===== src/rtl/coco_pkg.sv =====
// Shared types and constants for the COCO timer/counter register front end.
package coco_pkg;

  localparam int unsigned DataWidth = 32;

  typedef enum logic [1:0] {
    StIdle,
    StAccess,
    StResp
  } state_e;

  localparam logic [1:0] AddrCtrl     = 2'd0;
  localparam logic [1:0] AddrPreset   = 2'd1;
  localparam logic [1:0] AddrCount    = 2'd2;
  localparam logic [1:0] AddrUnmapped = 2'd3;

endpackage


===== src/rtl/rr_arb2.sv =====
// Two-way round-robin picker: a lone request wins, a tie goes to the port
// that did not win last time.
module rr_arb2 (
  input  logic [1:0] req,
  input  logic       last_grant,
  output logic       grant
);

  always_comb begin
    grant = 1'b0;
    if (req == 2'b11) begin
      grant = ~last_grant;
    end else if (req == 2'b10) begin
      grant = 1'b1;
    end
  end

endmodule


===== src/rtl/coco_arbiter.sv =====
// Serialises two requesters onto one COCO register interface and routes the
// timer interrupt to whichever requester last wrote the control register.
module coco_arbiter
  import coco_pkg::*;
(
  input  logic                 clk,
  input  logic                 reset,
  input  logic                 req0,
  input  logic                 req1,
  input  logic                 we0,
  input  logic                 we1,
  input  logic [3:2]           addr0,
  input  logic [3:2]           addr1,
  input  logic [DataWidth-1:0] wdata0,
  input  logic [DataWidth-1:0] wdata1,
  output logic                 ack0,
  output logic                 ack1,
  output logic [DataWidth-1:0] rdata0,
  output logic [DataWidth-1:0] rdata1,
  output logic [3:2]           dev_addr,
  output logic                 dev_we,
  output logic [DataWidth-1:0] dev_wdata,
  input  logic [DataWidth-1:0] dev_rdata,
  input  logic                 dev_irq,
  output logic                 irq0,
  output logic                 irq1
);

  state_e               state_q, state_d;
  logic                 win_q;
  logic                 we_q;
  logic [1:0]           addr_q;
  logic [DataWidth-1:0] wdata_q;
  logic                 last_grant_q;
  logic                 owner_q;
  logic                 owner_valid_q;
  logic [DataWidth-1:0] rdata0_q, rdata1_q;

  logic                 grant;
  logic                 grant_en;
  logic [DataWidth-1:0] rd_cap;

  rr_arb2 u_rr_arb2 (
    .req        ({req1, req0}),
    .last_grant (last_grant_q),
    .grant      (grant)
  );

  assign grant_en = (state_q == StIdle) && (req0 || req1);
  assign rd_cap   = (addr_q == AddrUnmapped) ? '0 : dev_rdata;

  always_ff @(posedge clk) begin
    if (reset) begin
      state_q       <= StIdle;
      win_q         <= 1'b0;
      we_q          <= 1'b0;
      addr_q        <= '0;
      wdata_q       <= '0;
      last_grant_q  <= 1'b1;
      owner_q       <= 1'b0;
      owner_valid_q <= 1'b0;
      rdata0_q      <= '0;
      rdata1_q      <= '0;
    end else begin
      state_q <= state_d;
      if (grant_en) begin
        win_q        <= grant;
        we_q         <= grant ? we1 : we0;
        addr_q       <= grant ? addr1 : addr0;
        wdata_q      <= grant ? wdata1 : wdata0;
        last_grant_q <= grant;
      end
      if (state_q == StAccess) begin
        if (!we_q) begin
          if (win_q) rdata1_q <= rd_cap;
          else       rdata0_q <= rd_cap;
        end else if (addr_q == AddrCtrl) begin
          owner_q       <= win_q;
          owner_valid_q <= 1'b1;
        end
      end
    end
  end

  always_comb begin
    state_d   = state_q;
    dev_addr  = '0;
    dev_wdata = '0;
    dev_we    = 1'b0;
    ack0      = 1'b0;
    ack1      = 1'b0;
    unique case (state_q)
      StIdle: begin
        if (grant_en) state_d = StAccess;
      end
      StAccess: begin
        dev_addr  = addr_q;
        dev_wdata = wdata_q;
        dev_we    = we_q && (addr_q != AddrUnmapped);
        state_d   = StResp;
      end
      StResp: begin
        ack0    = ~win_q;
        ack1    = win_q;
        state_d = StIdle;
      end
      default: state_d = StIdle;
    endcase
  end

  assign rdata0 = rdata0_q;
  assign rdata1 = rdata1_q;
  assign irq0   = dev_irq & owner_valid_q & ~owner_q;
  assign irq1   = dev_irq & owner_valid_q & owner_q;

endmodule


===== config.mk =====
export PLATFORM = asap7
export DESIGN_NAME = coco_arbiter
export DESIGN_NICKNAME = d
export VERILOG_FILES = /design/src/rtl/coco_pkg.sv /design/src/rtl/rr_arb2.sv /design/src/rtl/coco_arbiter.sv
export SDC_FILE = /design/constraint.sdc
export NUM_CORES = 1
export LEC_CHECK = 0
export BUFFER_PORTS_ARGS = -buffer_cell BUFx2_ASAP7_75t_R
export CAP_MARGIN = 30
export CORE_ASPECT_RATIO = 0.8
export CORE_MARGIN = 1
export CORE_UTILIZATION = 55
export CORNER = TC
export CTS_CLUSTER_DIAMETER = 50
export DETAILED_ROUTE_END_ITERATION = 7
export PLACE_DENSITY = 0.93
export SKIP_LAST_GASP = 1
export SLEW_MARGIN = 20
export SYNTH_ARGS = -nofsm -noshare
export SYNTH_HDL_FRONTEND = slang
export SYNTH_SLANG_ARGS = --single-unit

===== constraint.sdc =====
# times in ps, capacitances in fF
create_clock -name clk -period 520 [get_ports clk]
set_clock_uncertainty 15 [all_clocks]
set_input_delay 52 -clock clk [delete_from_list [all_inputs] [get_ports clk]]
set_output_delay 52 -clock clk [all_outputs]
set_load 5 [all_outputs]

# Yosys cells after proc, flatten, opt, wreduce, memory -nomap -nowiden
# Cells that the tools add are included.
dict set report totals {
  ram_bits 0
  out_inout_bits 103
  in_bits 107
  latchBits 0
  romBits 0
  word_cells 45
  reg_bits 105
  mem_count 0
}
dict set report classes {
  mux 13
  addsub 0
  n_div 0
  n_shift 0
  multipliers 0
  bitwise 7
  magnitude_cmp 0
  n_reduce_logical 8
  eq_ne 7
}
# operator n
set op_table {}
lappend op_table {{2-to-1 mux 32 bit} 3}
lappend op_table {{AND reduction 3 bit} 3}
lappend op_table {{equality test 2 bit (second input constant)} 4}
lappend op_table {{2-to-1 mux 1 bit} 6}
lappend op_table {{2-to-1 mux 2 bit} 3}
lappend op_table {{zero test 2 bit} 2}
lappend op_table {{!= test 2 bit (second input constant)} 2}
lappend op_table {{inverter 1 bit} 4}
lappend op_table {{case mux 2 bit (2 select lines)} 1}
lappend op_table {{AND 1 bit} 3}
lappend op_table {{equality test 2 x 1 -> 1 bit (second input constant)} 1}
lappend op_table {{logical AND 1 bit} 2}
lappend op_table {{logical OR 1 bit} 1}

# Depth between registers and ports, before layout
# Gate-level depths: netlist of run 1.
dict set report logic_depth {
  ltp_word 4
  depth_mapped 7
  ltp_nobuf 4
}

# By module
# From an unflattened synthesis of run 1, not the netlist that was laid out.
dict set report hier_totals {
  hier_cells 618
  area_unflattened_um2 75.481
}
# mod instances seq_area_each_um2 cells_per_inst area_each_um2
set modules_own_cells {}
lappend modules_own_cells {coco_arbiter 1 30.618 616 75.306}
lappend modules_own_cells {rr_arb2 1 0.000 2 0.175}

# Least setup slack after synthesis of run 1
# OpenSTA, ideal clock, no wires.
dict set report synth_path {
  kind {register -> output}
  startpoint {register state_q[0]}
  endpoint {output port dev_addr[2] (netlist bit)}
  path_stages_with_launch 5
  path_buffers 1
  path_slack_ps 248.2
  arrival_time_ps 204.8
  required_time_ps 453.0
  path_cell_list {DFFHQNx1 > INVx1 > NAND2x2 > BUFx2 > NOR2x1}
}
dict set report synth_via {
  elab_chain_cells 2
}
# item line
set synth_rtl {}
lappend synth_rtl {{from (decl)} coco_arbiter.sv:29} ;# state_e state_q, state_d;
lappend synth_rtl {{from (signal assigned)} coco_arbiter.sv:54} ;# state_q <= StIdle;
lappend synth_rtl {{from (signal assigned)} coco_arbiter.sv:65} ;# state_q <= state_d;
lappend synth_rtl {{equality test 2 x 1 -> 1 bit} coco_arbiter.sv:92} ;# unique case (state_q)
lappend synth_rtl {{2-to-1 mux 2 bit} coco_arbiter.sv:92}
lappend synth_rtl {{to (decl)} coco_arbiter.sv:20} ;# output logic [3:2] dev_addr,
# No other way between the ends.

# Final worst setup path of run 1
dict set report layout_path {
  startpoint {register state_q[0]}
  endpoint {output port dev_wdata[8]}
}
dict set report layout_via {
  elab_chain_cells 2
}
# item line
set layout_rtl {}
lappend layout_rtl {{equality test 2 x 1 -> 1 bit} coco_arbiter.sv:92}
lappend layout_rtl {{2-to-1 mux 32 bit} coco_arbiter.sv:92}
lappend layout_rtl {{to (decl)} coco_arbiter.sv:22} ;# output logic [DataWidth-1:0] dev_wdata,
# No other way between the ends.

==> run metrics, run 1 <==
status finished, final reports clean; NumNets Final 936; PwrDens 6170 nW/um^2; clock share of power 29.1%; MaxCap Viol Count 0; post-synthesis sequential area ratio 41.7%; drt first-iter violations 159; Net Count, Synth 728; first-pass GRT wire length 2760 um; Synth Register Bits 105; CP delay by family, top buffers and inverters; Clk Latency, worst-skew pair 69 ps; internal power 398 uW; PortBufs 209; Initial Util 57.2%; filler cell count 597; largest net degree at the start of global routing 65; Worst Path Arrival 353 ps; Pwr Total 572 uW; Req. time, crit path 453 ps; RSZ-0062 raised after global routing false; clock root buffer BUFx4; Sw Pwr 175 uW; Post-Syn Area per Cell 0.118 um^2; H-Tree Depth 3; Worst Path Buf+Inv 3; Post-Syn Area 73.4 um^2; routability cong. 0.593; Worst-path clk slew 32 ps; worst-path fanout max 21; Post-DP HPWL 1240 um; Via density 6.72; Syn. warnings 1; maximum VDD drop 2.30 mV; post-route setup slack 99.9 ps; largest stage delay on the critical path 72 ps; DRC viols 0; top_reg_cell synth DFFHQNx1; Die Y 12.3 um; Lkg Pwr 85.4 nW; CP Cell Sequence INVx1 -> NAND2x2 -> BUFx3 -> NOR2x1 -> BUFx2; register share of total power 48.1%; Longest Clk Path Bufs 2; antenna cells 0; Remaining Overflow, GRT 0; Setup TNS 0 ps; Mapped Cells 621; Hold Slack 4.79 ps; Least-Margin Pin Slew 238 ps; relative slew slack 25.7%; Crit. End Element primary output; Post-Route Utilization 72.3%; Final Max Tran Viols 0; setup violators final 0; Worst setup SP type flop; Net Sw Frac 30.5%; CORE AREA 128 um^2; CTS Buf Count 9; fin crit share 80.8%; DP Worst Slack 167 ps; Pre-antenna DRT Iters 4; HP Class in2reg; WS Path Type reg2out; Die X 14.9 um; Hold Violations, Final 0; GR Util All Layers 11.5%; die footprint 184 um^2; WL final 1750 um; vias 6,098; Clock Sinks 105; share of cells above drive strength 1 40.6%; fmax 2380 MHz; Post-DRT Antenna Nets 0; std cell rows 37; DR WL/cell 1.93 um; slowest library cell on the worst path DFFHQNx1; number of global-route vias before repair 5,844; I/O pins 210; minimum clock period 420 ps; post-synth cell types 20; combinational power share 22.8%; TritonCTS clock tree built; fraction of registers with async set/reset 0%; Layout area overhead 26.4%
cells in the final DEF (no fill, tap or decap):
cell type and instances:
CKINVDCx5p33 1, AND4x1 2, AOI221x1 1, OAI21x1 3, NAND2x2 1, DFFHQNx1 105
BUFx24 2, INVx6 2, AND2x4 1, AO21x1 99, AO32x1 1, NAND2x1 35
OA211x2 35, OA21x2 3, BUFx3 6, INVx5 1, AND3x1 72, NOR2x1 99
BUFx4 9, BUFx2 241, AND2x2 36, NAND3x1 1, CKINVDCx6p67 1, INVx1 73
OR3x1 2, AOI21x1 2
per-layer routing:
layer	global-route usage, %	wire (um)	part of all wire [%]	vias to the layer above
M7	0	0	0	-
M6	0	0	0	0
M5	4.65	111	6.3	0
M4	6.49	261	15	129
M3	22.4	815	47	521
M2	23.1	563	32	3027
M1	-	-	-	2421
power by group through the flow:
stage	Sequential, mW	Combinational, mW	Clock, mW
after floorplan	0.283	0.0986	0
after global placement	0.285	0.124	0
after detailed placement	0.286	0.126	0
after global routing	0.276	0.136	0.175
final	0.275	0.131	0.167
after CTS	0.275	0.131	0.167
cell type report:
type | count | area [um^2] | area share (%)
clock buffer | 11 | 1.79 | 1.93
multi-input combinational | 393 | 36.0 | 38.7
inverter | 73 | 3.19 | 3.44
timing repair buffer | 247 | 18.1 | 19.5
tap | 74 | 2.16 | 2.32
clock inverter | 5 | 1.01 | 1.08
sequential | 105 | 30.6 | 33.0
synthesized netlist by cell type, types with 3 or more instances:
cell | n | area (um^2)
DFFHQNx1 | 105 | 30.6
AO21x1 | 99 | 8.66
NOR2x1 | 99 | 8.66
INVx1 | 73 | 3.19
AND3x1 | 72 | 6.30
BUFx2 | 48 | 3.50
AND2x2 | 36 | 3.15
NAND2x1 | 35 | 3.06
OA211x2 | 35 | 4.08
OA21x2 | 3 | 0.306
OAI21x1 | 3 | 0.350
worst min-delay path: stages:
cell and delay (ps):
BUFx2 17, AND3x1 26, OAI21x1 10
final timing paths:
kind,depth (start not counted),slack (ps),to,from
worst max register to register,4,161,rdata0[28]$_SDFFE_PP0P_,state_q[0]$_SDFFE_PP0P_
worst min-delay path,3,5,last_grant_q$_SDFFE_PP1P_,req0
worst min register to register,1,39,owner_valid_q$_SDFFE_PP0P_,owner_valid_q$_SDFFE_PP0P_
worst max-delay path,5,100,dev_wdata[8],state_q[0]$_SDFFE_PP0P_
kinds of logic (layout without fill, tap and decap cells):
family                 Yosys count  after routing  share of synthesized area (%)
AND/OR/NAND/NOR                249            249                           30.0
AO/OA/AOI/OAI                  144            144                           19.0
buffers and inverters          123            336                           9.35
flip-flops                     105            105                           41.7
registers in the layout, summed over array words and instances (netlist names):
register,count
rdata1,32
owner_valid_q,1
state_q,2
win_q,1
addr_q,2
owner_q,1
wdata_q,32
we_q,1
last_grant_q,1
rdata0,32
what timing repair did:
action | 4_1_cts | 5_1_grt
hold buffers | 33 | 0
gates resized for setup | 0 | 0
endpoints found under the hold margin | 64 | 0
setup buffers | 0 | 0
per-stage QoR:
step	area, um^2	cells
after global placement	87.6	859
after floorplan	73.4	621
after global routing	92.8	908
final	92.8	908
after CTS	92.8	908
after detailed placement	87.6	859
Power figures use the tool's default switching activity.
==> run 2, diff against run 1 <==
--- a/config.mk
+++ b/config.mk
@@ -9,11 +9,11 @@
 export CAP_MARGIN = 30
 export CORE_ASPECT_RATIO = 0.8
 export CORE_MARGIN = 1
-export CORE_UTILIZATION = 55
+export CORE_UTILIZATION = 51
 export CORNER = TC
 export CTS_CLUSTER_DIAMETER = 50
 export DETAILED_ROUTE_END_ITERATION = 7
-export PLACE_DENSITY = 0.93
+export PLACE_DENSITY = 0.88
 export SKIP_LAST_GASP = 1
 export SLEW_MARGIN = 20
 export SYNTH_ARGS = -nofsm -noshare
==> constraint.sdc (replaced) <==
# times in ps, capacitances in fF
create_clock -name clk -period 430 [get_ports clk]
set_clock_uncertainty 15 [all_clocks]
set_input_delay 43 -clock clk [delete_from_list [all_inputs] [get_ports clk]]
set_output_delay 43 -clock clk [all_outputs]
set_load 5 [all_outputs]
==> run 2 against run 1 <==
Against the previous run: critical path type unchanged; non-clock buffer count increased by 4; largest cell class unchanged; sequential share of layout area decreased by 0.10 points; critical path depth unchanged; cell count increased by 0.88%; utilization decreased by 6.0 points; sequential power increased by 21%; via count decreased by 0.72%; worst hold slack improved by 3.4 ps.
==> run metrics, run 2 (synthesis results as in run 1) <==
hold_sp wdata0[8] (was req0); slowest library cell on the worst path DFFHQNx1 (unchanged); routability cong. 0.594 (was 0.593); MaxCap Viol Count 0 (unchanged); DR WL/cell 1.90 um (was 1.93 um); Remaining Overflow, GRT 0 (unchanged); HP Class in2reg (unchanged); fin crit share 94.4%; share of cells above drive strength 1 40.9% (was 40.6%); Longest Clk Path Bufs 2 (unchanged); worst hold path depth 3 (unchanged); Post-Route Utilization 66.3% (was 72.3%); TritonCTS clock tree built (unchanged); Hold Path End wdata_q[8]$_SDFFE_PP0P_ (was last_grant_q$_SDFFE_PP1P_); RSZ-0062 raised after global routing false (unchanged); die footprint 196 um^2 (was 184 um^2); CP Cell Sequence INVx1 -> NAND2x2 -> BUFx3 -> NOR2x1 -> BUFx2 (unchanged); CTS Hold Bufs 34 (was 33); Worst setup SP type flop (unchanged); Reg2Reg Depth 5 (was 4); clock root buffer BUFx4 (unchanged); dpl cells 866 (was 859); CTS resizes 0 (unchanged); Worst Path Arrival 348 ps (was 353 ps); maximum VDD drop 2.59 mV (was 2.30 mV); PortBufs 209 (unchanged); Critical Path Stages 5 (unchanged); Initial Util 52.3% (was 57.2%); Pwr Total 697 uW (was 572 uW); Die Y 12.7 um (was 12.3 um); std cell rows 39 (was 37); cell area after layout 93.1 um^2 (was 92.8 um^2); Non-Filler Instances 916 (was 908); CORE AREA 140 um^2 (was 128 um^2); DP Worst Slack 101 ps (was 167 ps); Hold Violations, Final 0 (unchanged); r2r endpoint wdata_q[16]$_SDFFE_PP0P_ (was rdata0[28]$_SDFFE_PP0P_); largest stage delay on the critical path 71 ps (was 72 ps); PwrDens 7490 nW/um^2 (was 6170 nW/um^2); Clk Latency, worst-skew pair 65 ps (was 69 ps); CP delay by family, top buffers and inverters (unchanged); area post-placement 88.2 um^2 (was 87.6 um^2); first-pass GRT wire length 2780 um (was 2760 um); vias 6,054 (was 6,098); Lkg Pwr 86.5 nW (was 85.4 nW); Req. time, crit path 372 ps (was 453 ps); WS Path Type reg2out (unchanged); post-route setup slack 24.0 ps (was 99.9 ps); I/O pins 210 (unchanged); Die X 15.4 um (was 14.9 um); DRC viols 0 (unchanged); largest net degree at the start of global routing 68 (was 65); fmax 2460 MHz; flop2flop setup slack 90 ps (was 161 ps); Crit. End Element primary output (unchanged); antenna cells 0 (unchanged); number of global-route vias before repair 5,819 (was 5,844); Post-CTS Setup Bufs 0 (unchanged); Via density 6.61 (was 6.72); setup violators final 0 (unchanged); status finished, final reports clean (unchanged); Clock Sinks 105 (unchanged); Pre-antenna DRT Iters 3 (was 4); minimum clock period 406 ps; commonest cells after routing, fill and taps aside BUFx2, DFFHQNx1, NOR2x1, AO21x1, INVx1 (unchanged); Setup TNS 0 ps (unchanged); r2r startpoint state_q[1]$_SDFFE_PP0P_ (was state_q[0]$_SDFFE_PP0P_); Hold Slack 8.21 ps (was 4.79 ps); commonest non-fill, non-tap cell in the layout BUFx2 (unchanged); Post-DRT Antenna Nets 0 (unchanged); worst-path fanout max 25 (was 21); CTS Buf Count 9 (unchanged); Layout area overhead 26.8% (was 26.4%); critical path launch point state_q[0]$_SDFFE_PP0P_ (unchanged); Worst-path clk slew 29 ps (was 32 ps); Final Max Tran Viols 0 (unchanged); NumNets Final 940 (was 936); Post-DP HPWL 1230 um (was 1240 um); WL final 1740 um (was 1750 um); H-Tree Depth 3 (unchanged); relative slew slack 27.1% (was 25.7%); Least-Margin Pin Slew 233 ps (was 238 ps); drt first-iter violations 161 (was 159); Worst Path Buf+Inv 3 (unchanged); GR Util All Layers 10.7% (was 11.5%)
-- run 2: how the worst max path moves through the flow --
stage,to
after global placement,dev_wdata[30]
final,dev_wdata[30]
after floorplan,dev_addr[2]
after CTS,dev_wdata[28]
after detailed placement,dev_wdata[28]
after global routing,dev_wdata[26]
-- run 2: layout make-up --
| cell class | count | area [um^2] |
|---|---|---|
| fillers | 689 | 47.3 |
| clock buffers | 15 | 2.39 |
| clock inverters | 1 | 0.0729 |
| inverters | 73 | 3.19 |
| well taps | 78 | 2.27 |
| repair buffers | 251 | 18.6 |
| multi-input cells | 393 | 36.0 |
| flip-flops and latches | 105 | 30.6 |
-- run 2: layer usage --
metal  global-route usage [%]  part of all wire, %  routed length [um]
M3                       18.7                   44                 758
M5                       4.00                  4.8                  83
M2                       24.3                   37                 639
M6                          0                    0                   0
M7                          0                    0                   0
M4                       5.81                   15                 261
-- run 2: report_power, final --
part	internal [mW]	switching, mW
Clock	0.111	0.0937
Combinational	0.0735	0.0855
Sequential	0.316	0.0179
Total	0.500	0.197
-- run 2: worst reg2reg max path: stages (launching register included) --
cell and delay [ps]:
DFFHQNx1 85, AND2x4 35, OAI21x1 50, BUFx10 58, AO21x1 62, OA211x2 31
==> run 3, diff against run 2 <==
--- a/config.mk
+++ b/config.mk
@@ -6,9 +6,9 @@
 export NUM_CORES = 1
 export LEC_CHECK = 0
 export BUFFER_PORTS_ARGS = -buffer_cell BUFx2_ASAP7_75t_R
-export CAP_MARGIN = 30
+export CAP_MARGIN = 20
 export CORE_ASPECT_RATIO = 0.8
-export CORE_MARGIN = 1
+export CORE_MARGIN = 2.5
 export CORE_UTILIZATION = 51
 export CORNER = TC
 export CTS_CLUSTER_DIAMETER = 50
==> run 3 against run 2 <==
Against the previous run: setup slack improved by 12 ps; flip-flop and latch count did not move; utilization fell by 0.073 points; wire length rose by 18%.
==> run metrics, run 3 (synthesis results as in run 1) <==
dpl cells 869 (was 866); Worst-path clk slew 30 ps (was 29 ps); Worst Path Buf+Inv 3 (unchanged); Setup crit end dev_wdata[8] (was dev_wdata[30]); Final Max Tran Viols 0 (unchanged); Post-DRT Antenna Nets 0 (unchanged); Layout area overhead 26.6% (was 26.8%); Worst setup SP type flop (unchanged); largest net degree at the start of global routing 68 (unchanged); WL final 2050 um (was 1740 um); DP Worst Slack 118 ps (was 101 ps); CP delay by family, top buffers and inverters (unchanged); HP Class in2reg (unchanged); M4 Routed Length 434 um (was 261 um); worst-path fanout max 19 (was 25); PortBufs 209 (unchanged); Hold Violations, Final 0 (unchanged); top routing layer used M5 (unchanged); Sw Pwr 198 uW (was 197 uW); internal power 473 uW (was 500 uW); std cell rows 39 (unchanged); CORE AREA 140 um^2 (unchanged); relative slew slack 54.6% (was 27.1%); first-pass GRT wire length 3090 um (was 2780 um); Pwr Total 672 uW (was 697 uW); Die Y 15.7 um (was 12.7 um); vias 5,948 (was 6,054); setup violators final 0 (unchanged); fin crit share 91.7% (was 94.4%); number of global-route vias before repair 5,908 (was 5,819); antenna cells 0 (unchanged); minimum clock period 394 ps (was 406 ps); Post-DP HPWL 1550 um (was 1230 um); register area 30.6 um^2 (unchanged); WS Path Type reg2out (unchanged); Net Sw Frac 29.5% (was 28.3%); die footprint 290 um^2 (was 196 um^2); H-Tree Depth 3 (unchanged); Pre-antenna DRT Iters 4 (was 3); RSZ-0062 raised after global routing false (unchanged); r2r endpoint rdata0[4]$_SDFFE_PP0P_ (was wdata_q[16]$_SDFFE_PP0P_); commonest cells after routing, fill and taps aside BUFx2, DFFHQNx1, NOR2x1, AO21x1, INVx1 (unchanged); Via density 6.47 (was 6.61); routability cong. 0.578 (was 0.594); CTS Buf Count 9 (unchanged); post-route setup slack 35.6 ps (was 24.0 ps); Critical Path Stages 5 (unchanged); Lkg Pwr 86.2 nW (was 86.5 nW); TritonCTS clock tree built (unchanged); routed wl M3 802 um (was 758 um); CP Cell Sequence INVx1 -> NAND2x2 -> BUFx6f -> NOR2x1 -> BUFx2 (was INVx1 -> NAND2x2 -> BUFx3 -> NOR2x1 -> BUFx2); Remaining Overflow, GRT 0 (unchanged); Req. time, crit path 372 ps (about the same); Post-Route Utilization 66.2% (was 66.3%); Clk Latency, worst-skew pair 67 ps (was 65 ps); drt first-iter violations 206 (was 161); NumNets Final 943 (was 940); Multi-input gate area 36.0 um^2 (unchanged); M2 wire length 678 um (was 639 um); Setup TNS 0 ps (unchanged); PwrDens 7220 nW/um^2 (was 7490 nW/um^2); register share of total power 49.6% (was 47.9%); GR Util All Layers 8.35% (was 10.7%); clock share of power 26.5% (was 29.3%); maximum VDD drop 2.36 mV (was 2.59 mV); Longest Clk Path Bufs 2 (unchanged); r2r startpoint state_q[0]$_SDFFE_PP0P_ (was state_q[1]$_SDFFE_PP0P_); filler cell count 658 (was 689); share of cells above drive strength 1 41.1% (was 40.9%); MaxCap Viol Count 0 (unchanged); Reg2Reg Depth 5 (unchanged); Worst Path Arrival 336 ps (was 348 ps); commonest non-fill, non-tap cell in the layout BUFx2 (unchanged); slowest library cell on the worst path DFFHQNx1 (unchanged); Clock Sinks 105 (unchanged); critical path launch point state_q[0]$_SDFFE_PP0P_ (unchanged); combinational power share 23.8% (was 22.8%); DRC viols 0 (unchanged); Crit. End Element primary output (unchanged); fmax 2540 MHz (was 2460 MHz); Die X 18.4 um (was 15.4 um); DR WL/cell 2.23 um (was 1.90 um); Initial Util 52.3% (unchanged); I/O pins 210 (unchanged); Least-Margin Pin Slew 145 ps (was 233 ps); largest stage delay on the critical path 71 ps (about the same); clock root buffer BUFx4 (unchanged); status finished, final reports clean (unchanged); flop2flop setup slack 121 ps (was 90 ps); Non-Filler Instances 919 (was 916); CTS resizes 0 (unchanged)
## run 3: cell count changes in the layout (fill, tap and decap cells not counted)
| cell | delta |
|---|---|
| BUFx6f | +3 |
| BUFx4f | +1 |
| INVx5 | +1 |
| BUFx10 | -2 |
| BUFx24 | -1 |
| BUFx3 | +1 |
## run 3: worst register-to-register path, stage by stage, from the launching register on
cell	delay, ps
DFFHQNx1	71
INVx1	33
NAND2x2	63
OR3x1	35
BUFx3	47
AO21x1	34
## run 3: what timing repair did
item	4_1_cts	5_1_grt
setup buffers	0	0
setup endpoints to repair	0	0
endpoints found under the hold margin	65	0
hold buffers	34	0
## run 3: worst min path at each step
stage | start | to | slack (ps) | cells after the start
3_3_place_gp | owner_valid_q$_SDFFE_PP0P_ | owner_valid_q$_SDFFE_PP0P_ | 39 | 1
5_1_grt | dev_rdata[22] | rdata0[22]$_SDFFE_PP0P_ | 2 | 4
3_5_place_dp | owner_valid_q$_SDFFE_PP0P_ | owner_valid_q$_SDFFE_PP0P_ | 40 | 1
6_report | dev_rdata[25] | rdata0[25]$_SDFFE_PP0P_ | 7 | 4
2_1_floorplan | req1 | last_grant_q$_SDFFE_PP1P_ | 37 | 2
4_1_cts | wdata0[15] | wdata_q[15]$_SDFFE_PP0P_ | 4 | 3
## run 3: final cells by class
type	instances	share of cell area (%)
repair buffers	254	20.3
multi-input cells	393	38.7
flip-flops and latches	105	32.9
well taps	78	2.45
clock inverters	2	0.188
inverters	73	3.43
clock buffers	14	2.01
## run 3: metrics by stage
stage / instance area [um^2] / hold slack, ps
final: 93.0 / 6.65
after global routing: 93.0 / 2.06
after CTS: 93.0 / 4.43
after detailed placement: 88.5 / 40.1
after global placement: 88.5 / 39.3
after floorplan: 73.4 / 36.6
## run 3: power groups by stage
| stage | clock [mW] | sequential [mW] | combinational (mW) |
|---|---|---|---|
| global placement | 0 | 0.346 | 0.152 |
| floorplan | 0 | 0.342 | 0.119 |
| CTS | 0.180 | 0.333 | 0.160 |
| global route | 0.188 | 0.334 | 0.168 |
| finish | 0.178 | 0.333 | 0.160 |
| detailed placement | 0 | 0.345 | 0.155 |
## run 3: per-layer routing
metal	global-route usage, %	up-vias
M7	0	-
M3	14.1	466
M5	3.30	0
M1	-	2435
M2	15.9	2947
M6	0	0
M4	8.31	100
